===== src/rtl/io_pwr_seq.sv =====
// io_pwr_seq: power sequencer for one IO-ring supply segment (switch, settle, isolation, pad enable).
// Define IO_PWR_SEQ_TIMEOUT_EN to add a power-good timeout that raises the sticky err_o flag.
module io_pwr_seq #(
    parameter int SETTLE_CYC  = 16,
    parameter int ISO_CYC     = 4,
    parameter int CNT_W       = 8,
    parameter int SYNC_STAGES = 2,
    parameter int TIMEOUT_CYC = 1024
) (
    input  logic clk,
    input  logic rst_n,
    input  logic pwr_req_i,
    output logic pwr_ack_o,
    output logic busy_o,
    input  logic vdd_pg_i,
    output logic vdd_sw_en_o,
    output logic iso_en_o,
    output logic pad_oe_en_o,
    output logic err_o
);
`ifdef IO_PWR_SEQ_TIMEOUT_EN
    localparam bit TO_EN = 1'b1;
`else
    localparam bit TO_EN = 1'b0;
`endif
    localparam int TO_W = $clog2(TIMEOUT_CYC + 1);
    localparam int CW = (TO_EN && TO_W > CNT_W) ? TO_W : CNT_W;

    typedef enum logic [2:0] {OFF, WAIT_PG, SETTLE, ISO_REL, ON, ISO_SET, SW_OFF} state_e;

    state_e                 state_q, state_d;
    logic [CW-1:0]          cnt_q, cnt_d;
    logic [SYNC_STAGES-1:0] sync_q;
    logic                   lock_q, lock_d, err_q, err_d;
    logic                   sw_q, iso_q, oe_q, ack_q, busy_q;
    logic                   pg_s;

    assign pg_s        = sync_q[SYNC_STAGES-1];
    assign vdd_sw_en_o = sw_q;
    assign iso_en_o    = iso_q;
    assign pad_oe_en_o = oe_q;
    assign pwr_ack_o   = ack_q;
    assign busy_o      = busy_q;
    assign err_o       = err_q;

    always_comb begin
        state_d = state_q;
        cnt_d   = cnt_q + 1'b1;
        lock_d  = lock_q;
        err_d   = err_q;
        case (state_q)
            OFF: begin
                lock_d = lock_q && pwr_req_i;
                if (pwr_req_i && !lock_q) begin
                    state_d = WAIT_PG;
                    cnt_d   = '0;
                end
            end
            WAIT_PG: begin
                if (!pwr_req_i) state_d = SW_OFF;
                else if (pg_s) begin
                    state_d = SETTLE;
                    cnt_d   = '0;
                end else if (TO_EN && cnt_q == CW'(TIMEOUT_CYC - 1)) begin
                    state_d = SW_OFF;
                    lock_d  = 1'b1;
                    err_d   = 1'b1;
                end
            end
            SETTLE: begin
                if (!pg_s || !pwr_req_i) state_d = SW_OFF;
                else if (cnt_q == CW'(SETTLE_CYC - 1)) begin
                    state_d = ISO_REL;
                    cnt_d   = '0;
                end
            end
            ISO_REL: begin
                if (!pg_s || !pwr_req_i) begin
                    state_d = ISO_SET;
                    cnt_d   = '0;
                end else if (cnt_q == CW'(ISO_CYC - 1)) state_d = ON;
            end
            ON: begin
                // power loss outranks a simultaneous request drop so the lock is never missed
                if (!pg_s) begin
                    state_d = ISO_SET;
                    cnt_d   = '0;
                    lock_d  = 1'b1;
                    err_d   = err_q | TO_EN;
                end else if (!pwr_req_i) begin
                    state_d = ISO_SET;
                    cnt_d   = '0;
                end
            end
            ISO_SET: state_d = (cnt_q == CW'(ISO_CYC - 1)) ? SW_OFF : ISO_SET;
            SW_OFF:  state_d = pg_s ? SW_OFF : OFF;
            default: state_d = OFF;
        endcase
        if (state_d == OFF && !pwr_req_i) err_d = 1'b0;
    end

    // outputs are registered from the next state so they change on the transition edge
    always_ff @(posedge clk or negedge rst_n) begin
        if (!rst_n) begin
            state_q <= OFF;
            cnt_q   <= '0;
            sync_q  <= '0;
            lock_q  <= 1'b0;
            err_q   <= 1'b0;
            sw_q    <= 1'b0;
            iso_q   <= 1'b1;
            oe_q    <= 1'b0;
            ack_q   <= 1'b0;
            busy_q  <= 1'b0;
        end else begin
            state_q <= state_d;
            cnt_q   <= cnt_d;
            sync_q  <= {sync_q[SYNC_STAGES-2:0], vdd_pg_i};
            lock_q  <= lock_d;
            err_q   <= err_d;
            sw_q    <= !(state_d inside {OFF, SW_OFF});
            iso_q   <= !(state_d inside {ISO_REL, ON});
            oe_q    <= state_d == ON;
            ack_q   <= state_d == ON;
            busy_q  <= !(state_d inside {OFF, ON});
        end
    end
endmodule

===== config.mk =====
export PLATFORM = asap7
export DESIGN_NAME = io_pwr_seq
export DESIGN_NICKNAME = d
export VERILOG_FILES = /design/src/rtl/io_pwr_seq.sv
export SDC_FILE = /design/constraint.sdc
export NUM_CORES = 1
export LEC_CHECK = 0
export BUFFER_PORTS_ARGS = -buffer_cell BUFx2_ASAP7_75t_R
export CAP_MARGIN = 20
export CORE_ASPECT_RATIO = 1.4
export CORE_MARGIN = 3
export CORE_UTILIZATION = 30
export CORNER = BC
export CTS_BUF_LIST = BUFx2_ASAP7_75t_R
export DETAILED_ROUTE_END_ITERATION = 12
export PLACE_DENSITY = 0.51
export SYNTH_ARGS = -nofsm -noshare
export SYNTH_HDL_FRONTEND = slang
export SYNTH_SLANG_ARGS = --single-unit

===== constraint.sdc =====
# times in ps, capacitances in fF
create_clock -name clk -period 460 [get_ports clk]
set_input_delay 0 -clock clk [delete_from_list [all_inputs] [get_ports clk]]
set_output_delay 0 -clock clk [all_outputs]
set_load 1 [all_outputs]

; ---- Word level (Yosys, flattened, before mapping)
; Cells that the tools add are included.
[op_classes]
add_sub_neg = 1
n_eq_ne = 12
mux = 23
reduce_logical = 16
[ops]
columns = operator, n
row1 = 8-bit two-way mux, 8
row2 = 8-bit one-hot mux with 5 select lines, 1
row3 = 3-bit two-way mux, 10
row4 = 3-bit one-hot mux with 7 select lines, 1
row5 = 3-bit equality test (second input constant), 5
row6 = 3-bit by 2-bit equality test with 1-bit output (second input constant), 3
row7 = 8-bit by 1-bit adder with 8-bit output (second input constant), 1
row8 = 8-bit by 2-bit equality test with 1-bit output (second input constant), 1
row9 = 8-bit by 4-bit equality test with 1-bit output (second input constant), 1
row10 = 2-bit nonzero test, 4
row11 = 1-bit logical NOT, 6
row12 = 3-bit logical NOT, 2
row13 = 3-bit by 1-bit equality test with 1-bit output (second input constant), 1
row14 = 1-bit logical AND, 2
row15 = 2-bit two-way mux, 1
row16 = 2-bit inequality test (second input constant), 1
row17 = 1-bit one-hot mux with 2 select lines, 1
row18 = 2-bit AND reduction, 1
row19 = 1-bit logical OR, 1
row20 = 1-bit two-way mux, 1
[word_totals]
reg_bits = 18
in_bits = 4
output_inout_bits = 6
elab_cells = 60

; ---- Depth between registers and ports, before layout
; Gate-level depths: netlist of run 1.
[depth]
ltp_word = 7
depth_mapped = 8
mapped_depth_nobuf = 7

; ---- Least setup slack after synthesis of run 1
; OpenSTA, ideal clock, no wires.
[synth_path]
path_type = register to register
start = register cnt_q[0]
end = register cnt_q[7]
setup_ps = 14.6
arrival_time_ps = 196.2
required_time_ps = 445.4
slack_ps = 249.2
stages_incl_launch_ff = 7
path_buffers = 0
synth_period_minus_slack_ps = 210.8
cell_sequence = DFFASRHQNx1 > OR3x2 > OR2x6 > OR3x4 > OR2x2 > XOR2x2 > AND2x2
[synth_between]
elab_chain_len = 4
elab_cells_between_ends = 11
cone_classes = add/sub (1) / eq/ne (1) / mux (9)
[synth_lines]
columns = element, line
row1 = start: declaration, 32  ; logic [CW-1:0] cnt_q, cnt_d;
row2 = start signal: assignment, 117  ; cnt_q <= cnt_d;
row3 = 8-bit by 1-bit adder with 8-bit output / 8-bit by 4-bit equality test with 1-bit output (equally long branches), "48, 72"
row4 = 8-bit two-way mux (on tied branches), "90, 61, 72"
row5 = 8-bit two-way mux (on tied branches), "85, 60, 71"
row6 = 8-bit one-hot mux with 5 select lines (*), 51  ; case (state_q)
row7 = net cnt_d[7], 32
; Mark *: on every way through the listed nets, which the timed path passes. The rest lies on a longest branch.
; A chain may end at the register's enable or synchronous reset.

; ---- Final worst setup path of run 1
; Same ends and word-level chain as after synthesis.

==> results of run 1 <==
-- cell usage after synthesis (2+ instances only) --
library cell	count	area, um2
BUFx2	5	0.3645
INVx1	13	0.5686
OR4x1	2	0.2041
BUFx3	2	0.1750
OR2x2	2	0.1750
XNOR2x2	2	0.3208
DFFASRHQNx1	18	6.823
NOR2x1	2	0.1750
OA21x2	3	0.3062
AOI21x1	4	0.4666
AO21x1	4	0.3499
OAI21x1	5	0.5832
NAND2x1	11	0.9623
AND4x1	3	0.3062
AND3x1	6	0.5249
XOR2x2	3	0.4811
AND2x2	8	0.6998
-- per-layer routing --
metal / track usage (%) / share of wire [%]
M2: 3.829 / 36
M3: 4.339 / 55
M4: 0.9209 / 6.7
M5: 0.6885 / 2.2
M6: 0 / 0
M7: 0 / 0
-- final cells by class --
type	count	area, um2
sequential	18	6.823
tap	60	1.750
inverter	14	0.6269
multi-input combinational	68	7.290
clock inverter	1	0.05832
timing repair buffer	15	1.094
clock buffer	3	0.2187
fill	259	29.86
tie	19	0.8311
-- state kept, by name (all words and copies together) (netlist names) --
name / count
iso_en_o: 1
lock_q: 1
pwr_ack_o: 1
vdd_sw_en_o: 1
state_q: 3
cnt_q: 8
busy_o: 1
sync_q: 2
-- path summary, 6_finish.rpt --
check	start	endpoint	cells after the start
min in group clk	pwr_req_i	lock_q	3
max reg2reg	cnt_q[0]	cnt_q[7]	6
max in group asynchronous	rst_n	iso_en_o	4
min	rst_n	cnt_q[6]	4
max	cnt_q[0]	cnt_q[7]	6
min reg2reg	sync_q[0]	sync_q[1]	1
-- stage by stage --
step | utilization [%] | std cells
2_1_floorplan | - | 126
3_3_place_gp | 36.88 | 187
3_5_place_dp | 36.88 | 187
4_1_cts | 38.50 | 198
5_1_grt | 38.50 | 198
6_report | 38.50 | 198
-- critical path, cell delays in order, from the launching register on --
cell and delay [ps]:
DFFASRHQNx1 59, OR3x2 35, OR2x6 22, OR3x4 35
OR2x2 19, XOR2x2 24, AND2x2 14
-- logic make-up (layout without fill, tap and decap cells) --
group	after synthesis	in the layout	share of synthesized area, %
other cells	2	19	0.5693
buf+inv	21	33	7.590
xor+xnor	5	5	5.218
simple gates	42	42	26.85
flops	18	18	44.40
compound gates	21	21	15.37
-- power by group --
| group | leakage, nW | internal, mW | total, mW | switching (mW) |
|---|---|---|---|---|
| logic | 6.80 | 0.0868 | 0.161 | 0.0741 |
| clock network | 0.163 | 0.00961 | 0.0286 | 0.0190 |
| registers | 2.04 | 0.0815 | 0.112 | 0.0300 |
-- what timing repair did --
action / in CTS / in global routing
gates resized for setup: 0 / 0
hold buffers: 7 / 0
endpoints found under the hold margin: 19 / 0
==> impl_metrics.ini, run 1 <==
[status]
status = complete, no violations

[global_route]
track_usage_pct = 2.025
grt_first_pass_wirelength_um = 465
grt-ovfl-total = 0
grt_pass1_vias = 970
grt_max_degree = 19

[route]
wl_um = 270
route.m3.wl_um = 148
via_per_inst = 4.990
wl_m4_um = 18
m2_length_um = 96
num_vias = 988
first_iter_violations = 39
ant_nets = 0
drc = 0
wl_per_cell_um = 1.364
dr.pass1.iters = 2

[placement]
gp_congestion = 0.4725
hpwl_um = 216
portBuffers = 8
placed_area_um2 = 17.90
place_ws_ps = 242.5

[die]
die_area_um2 = 174.3
fp-row-count = 30
start_util_pct = 31.65
io_pins = 10
die_h_um = 14.47
fp.dieW_um = 12.05
coreArea_um2 = 48.55

[timing]
rsz0062_at_grt = no
setup_tns_ps = 0
report.final.setup_viol = 0
fin_worst_skew_ps = 2.884
relSlewSlack_pct = 76.60
setup_slack_ps = 241.5
fin_crit_ps = 218.5
hold_viol = 0
fin_crit_sh_pct = 47.50
drv_slew = 0
fin_hold_ws_ps = 4.282
fmax_ghz = 4.576
tightestPinTransition_ps = 74.90

[clock_tree]
clock_latency_ps = 34
path_clk_slew_ps = 24
cts_buffers = 3
post-cts-setup-buffer-count = 0
cts_max_level = 1
root_buffer = BUFx2
cts_tree = done
clock-sinks = 18
cts_buffer_depth = 2

[final_layout]
nets = 143
mostFrequentLayoutCells = DFFASRHQNx1 (18), TIEHIx1 (18), BUFx2 (18)
final_layout_size_suffix_gt1_share_pct = 34.06
finalInstanceArea_um2 = 18.69
num_antenna_cells = 0
area_delta_synth_final_pct = 21.63

[synth]
syn_inst = 109
synth.distinct_cells = 33
ys_warn_count = 1
yosysSeqAreaShare_pct = 44.40
syn_area_per_cell_um2 = 0.1410
netlist_area_um2 = 15.37
ys.flop_type = DFFASRHQNx1
synthArstFlopShare_pct = 100.0
ys_ff_latch = 18

[worst_setup_path]
crit_path_max_fanout = 5
crit_type = flop to flop
rrSetupSlack_ps = 241
setup.worst_path.end_class = flop
cp_data_required_time_ps = 484
crit_path_start_kind = flop
arrival_ps = 242

[worst_hold_path]
hold_path.class = primary input to asynchronous set/reset pin

[power_and_ir_drop]
fin_total_pwr_uw = 301.1
power_density_nw_per_um2 = 16110
ir_drop_uv = 1776
leakagePower_nw = 8.999

[run]
maxCapViolCount = 0
Power figures use the tool's default switching activity.
==> run 2, diff against run 1 <==
Clock period 460 ps to 220 ps, I/O delays scaled along.
==> run 2 against run 1 <==
Core utilization grew 1.6 points. Critical endpoint unchanged. Hold slack got worse by 1.1 ps. First-iteration DRC count is 69% lower. Routed wire length down 0.74%. Final cell count grew 4.5%. Largest cell class unchanged. Critical path depth stayed put. Clock power up 110%. Critical path type unchanged.
==> impl_metrics.ini, run 2 (synthesis results as in run 1) <==
[run]
maxCapViolCount = 0

[clock_tree]
cts_buffer_depth = 2
clock_latency_ps = 34
clock-sinks = 18
path_clk_slew_ps = 24
root_buffer = BUFx2
cts_max_level = 1
cts_buffers = 3
cts_tree = done

[final_layout]
mostFrequentLayoutCells = DFFASRHQNx1 (18), TIEHIx1 (18), BUFx2 (18)
finalInstanceArea_um2 = 19.48
largest_reg_flops = 8
num_antenna_cells = 0
top_regs = cnt_q x8, state_q x3, sync_q x2
top_register = cnt_q
stdcell_count = 207
final_layout_size_suffix_gt1_share_pct = 38.10
area_delta_synth_final_pct = 26.76
nets = 152

[route]
via_per_inst = 4.908
drc = 0
wl_per_cell_um = 1.295
wl_um = 268
dr.pass1.iters = 2
first_iter_violations = 12
num_vias = 1016
ant_nets = 0

[worst_setup_path]
arrival_ps = 232
crit_path_start_kind = flop
crit_type = flop to flop
crit_path_max_fanout = 5
setup.worst_path.end_class = flop
cp_data_required_time_ps = 244

[placement]
placed_area_um2 = 18.69
gp_congestion = 0.4793
portBuffers = 8
hpwl_um = 216
place_ws_ps = 15.37
placed_cells = 196

[timing]
fin_crit_ps = 207.6
report.final.setup_viol = 0
setup_tns_ps = 0
drv_slew = 0
fmax_ghz = 4.817
setup_slack_ps = 12.42
relSlewSlack_pct = 82.02
rsz0062_at_grt = no
tightestPinTransition_ps = 57.52
fin_crit_sh_pct = 94.36
hold_viol = 0
fin_hold_ws_ps = 3.188
fin_worst_skew_ps = 3.113

[die]
die_h_um = 14.47
fp.dieW_um = 12.05
fp-row-count = 30
start_util_pct = 31.65
io_pins = 10
coreArea_um2 = 48.55
die_area_um2 = 174.3

[global_route]
grt-ovfl-total = 0
track_usage_pct = 2.014
grt_first_pass_wirelength_um = 465
use_m4_pct = 0.8760
m3_usage_pct = 4.407
m2_usage_pct = 3.676
grt_pass1_vias = 1020
grt.busiest_layer = M3
grt_max_degree = 19

[power_and_ir_drop]
leakagePower_nw = 9.775
power_density_nw_per_um2 = 34180
ir_drop_uv = 5181

[status]
status = complete, no violations

[worst_hold_path]
hold_path.class = primary input to asynchronous set/reset pin
run 2: cell types whose count changed in the layout (fill, tap and decap cells not counted), sizes merged:
cell,before,now
BUF,18,27
run 2: layer usage:
layer / share of wire [%] / wire (um) / vias to the layer above
M4: 6.0 / 16 / 8
M6: 0 / 0 / 0
M2: 37 / 98 / 577
M5: 1.9 / 5 / 0
M1: - / - / 411
M7: 0 / 0 / -
M3: 55 / 147 / 20
run 2: area by class of cell:
type                            count  area (um2)
Fill cell                         253       29.07
Inverter                           14      0.6269
Clock inverter                      1     0.05832
Tie cell                           19      0.8311
Tap cell                           60       1.750
Clock buffer                        3      0.2187
Timing Repair Buffer               24       1.881
Sequential cell                    18       6.823
Multi-Input combinational cell     68       7.290
run 2: metrics by stage:
step                power, mW  utilization, %
finish                 0.6657           40.12
global route           0.6969           40.12
CTS                    0.6730           40.12
detailed placement     0.6102           38.50
global placement       0.6095           38.50
floorplan              0.5357               -
run 2: power by group:
group / switching (mW) / total (mW) / internal (mW)
Clock: 0.0396 / 0.0596 / 0.0201
Sequential: 0.0349 / 0.205 / 0.170
Combinational: 0.189 / 0.401 / 0.212
Total: 0.263 / 0.666 / 0.403
run 2: path summary, 6_finish.rpt:
path                           start         to  slack (ps)  depth (start not counted)
setup / recovery            cnt_q[2]   cnt_q[7]          12                          6
setup reg to reg            cnt_q[2]   cnt_q[7]          12                          6
hold / removal                 rst_n   cnt_q[3]           3                          4
min in group clk           pwr_req_i     lock_q           6                          3
max in group asynchronous      rst_n   iso_en_o         184                          4
hold reg to reg            sync_q[0]  sync_q[1]          32                          1
run 2: worst max-delay path, stage by stage (launching register included):
cell,delay [ps]
DFFASRHQNx1,51
OR3x2,32
OR2x6,22
OR3x4,35
OR2x2,19
XOR2x2,24
AND2x2,14
run 2: repair_timing:
| action | 4_1_cts | 5_1_grt |
|---|---|---|
| setup buffers | 0 | 0 |
| resized for setup | 0 | 0 |
| hold buffers | 7 | 0 |
| endpoints found under the hold margin | 19 | 0 |
==> run 3, diff against run 2 <==
Settings changed: SETUP_SLACK_MARGIN set to 50.0.
==> run 3 against run 2 <==
Maximum frequency is 6.8% higher. Core utilization is 4.3 points higher. Clock power is 3.9% higher. Cell area is 11% higher. Clock skew is 0.23 ps higher. Global-route usage is 0.35 points higher. Final cell count is 8.7% higher. Sequential share of layout area is 3.4 points lower. Die area stayed put. Critical path type unchanged. Critical endpoint is now iso_en_o. Largest cell class unchanged.
==> impl_metrics.ini, run 3 (synthesis results as in run 1) <==
[status]
status = complete, no violations

[final_layout]
fin_util_pct = 44.41
multi_input_area_um2 = 7.640
fillCellCount = 254
nets = 170
finalInstanceArea_um2 = 21.56
num_antenna_cells = 0
top_regs = cnt_q x8, state_q x3, sync_q x2
largest_reg_flops = 8
regArea_um2 = 6.823
top_register = cnt_q
area_delta_synth_final_pct = 40.33
layout_commonest_cell = BUFx3
mostFrequentLayoutCells = BUFx3 (25), DFFASRHQNx1 (18), TIEHIx1 (18), BUFx2 (18), INVx1 (11)
final_layout_size_suffix_gt1_share_pct = 48.48
stdcell_count = 225

[route]
wl_um = 319
drc = 0
first_iter_violations = 27
dr.pass1.iters = 2
via_per_inst = 5.009
m2_length_um = 98
wl_per_cell_um = 1.418
top_layer = M5
wl_m4_um = 24
ant_nets = 0
route.m3.wl_um = 186
num_vias = 1127

[worst_setup_path]
r2r_cells = 7
crit_path_max_fanout = 3
setup.worst_path.end_class = flop
arrival_ps = 219
crit_path_start_kind = flop
crit_type = flop to flop
cp_data_required_time_ps = 244

[timing]
fin_worst_skew_ps = 3.339
fmax_ghz = 5.145
hold_viol = 0
fin_crit_sh_pct = 88.35
report.final.setup_viol = 0
rsz0062_at_grt = yes
setup_tns_ps = 0
relSlewSlack_pct = 81.19
fin_crit_ps = 194.4
fin_hold_ws_ps = 3.350
drv_slew = 0
tightestPinTransition_ps = 60.19

[global_route]
grt-ovfl-total = 0
grt_first_pass_wirelength_um = 542
grt_max_degree = 19
track_usage_pct = 2.364
grt_pass1_vias = 1166

[power_and_ir_drop]
p_int_uw = 502.2
power.net_switching_uw = 310.9
seq_power_share_pct = 24.3
sw_frac_of_total_pct = 38.24
power_density_nw_per_um2 = 37710
leakagePower_nw = 12.28
power_frac_comb_pct = 68.1
clkPwrFrac_pct = 7.6
ir_drop_uv = 4517

[placement]
portBuffers = 8
gp_congestion = 0.4970
placed_area_um2 = 18.55
hpwl_um = 229.7
placed_cells = 194

[clock_tree]
root_buffer = BUFx2
cts_max_level = 1
cts_buffers = 3
cts_buffer_depth = 2
clock_latency_ps = 35
cts_tree = done
path_clk_slew_ps = 26
clock-sinks = 18

[die]
die_area_um2 = 174.3
fp-row-count = 30
start_util_pct = 31.65
die_h_um = 14.47
coreArea_um2 = 48.55
io_pins = 10
fp.dieW_um = 12.05

[run]
maxCapViolCount = 0

[worst_hold_path]
hold_path.class = primary input to asynchronous set/reset pin
[run 3: critical path: stages, from the launching register on]
cell and delay [ps]:
DFFASRHQNx1 47, BUFx3 18, AND2x4 14, AND3x1 14, OA33x2 28, OA211x2 32
AND3x4 23, AOI21x1 9
[run 3: through the flow]
stage	power [mW]	worst slack (ps)
2_1_floorplan	0.5388	11.85
3_3_place_gp	0.6036	17.92
3_5_place_dp	0.6044	16.73
4_1_cts	0.7703	26.35
5_1_grt	0.8477	21.20
6_report	0.8132	25.64
[run 3: cell type report]
| type | instances | area share, % |
|---|---|---|
| multi-input combinational | 68 | 35.43 |
| sequential | 18 | 31.64 |
| timing repair buffer | 42 | 16.57 |
| tap | 60 | 8.114 |
| tie | 19 | 3.854 |
| inverter | 14 | 3.110 |
| clock buffer | 3 | 1.014 |
| clock inverter | 1 | 0.2705 |
[run 3: layer usage]
metal,vias up,track usage (%)
M7,-,0
M6,0,0
M5,0,0.6656
M4,9,1.213
M3,36,5.535
M2,635,3.933
M1,447,-
[run 3: path summary, 6_finish.rpt]
check | endpoint | startpoint | slack (ps)
worst max-delay path | iso_en_o | cnt_q[2] | 26
worst min-delay path | cnt_q[6] | rst_n | 3
worst max register to register | iso_en_o | cnt_q[2] | 26
worst min register to register | sync_q[1] | sync_q[0] | 32
max in group asynchronous | iso_en_o | rst_n | 184
min in group clk | lock_q | pwr_req_i | 4
[run 3: repair_timing]
item / CTS / global route
setup endpoints to repair: 12 / 13
gates resized for setup: 3 / 5
hold buffers: 7 / 0
pin swaps: 8 / 4
hold endpoints to repair: 19 / 0
gates cloned: 0 / 0
setup buffers: 18 / 2
[run 3: power groups by stage]
stage	logic [mW]	clock network [mW]	registers (mW)
6_report	0.554	0.0619	0.197
5_1_grt	0.581	0.0665	0.200
4_1_cts	0.509	0.0639	0.197
3_5_place_dp	0.391	0	0.213
3_3_place_gp	0.391	0	0.213
2_1_floorplan	0.335	0	0.204
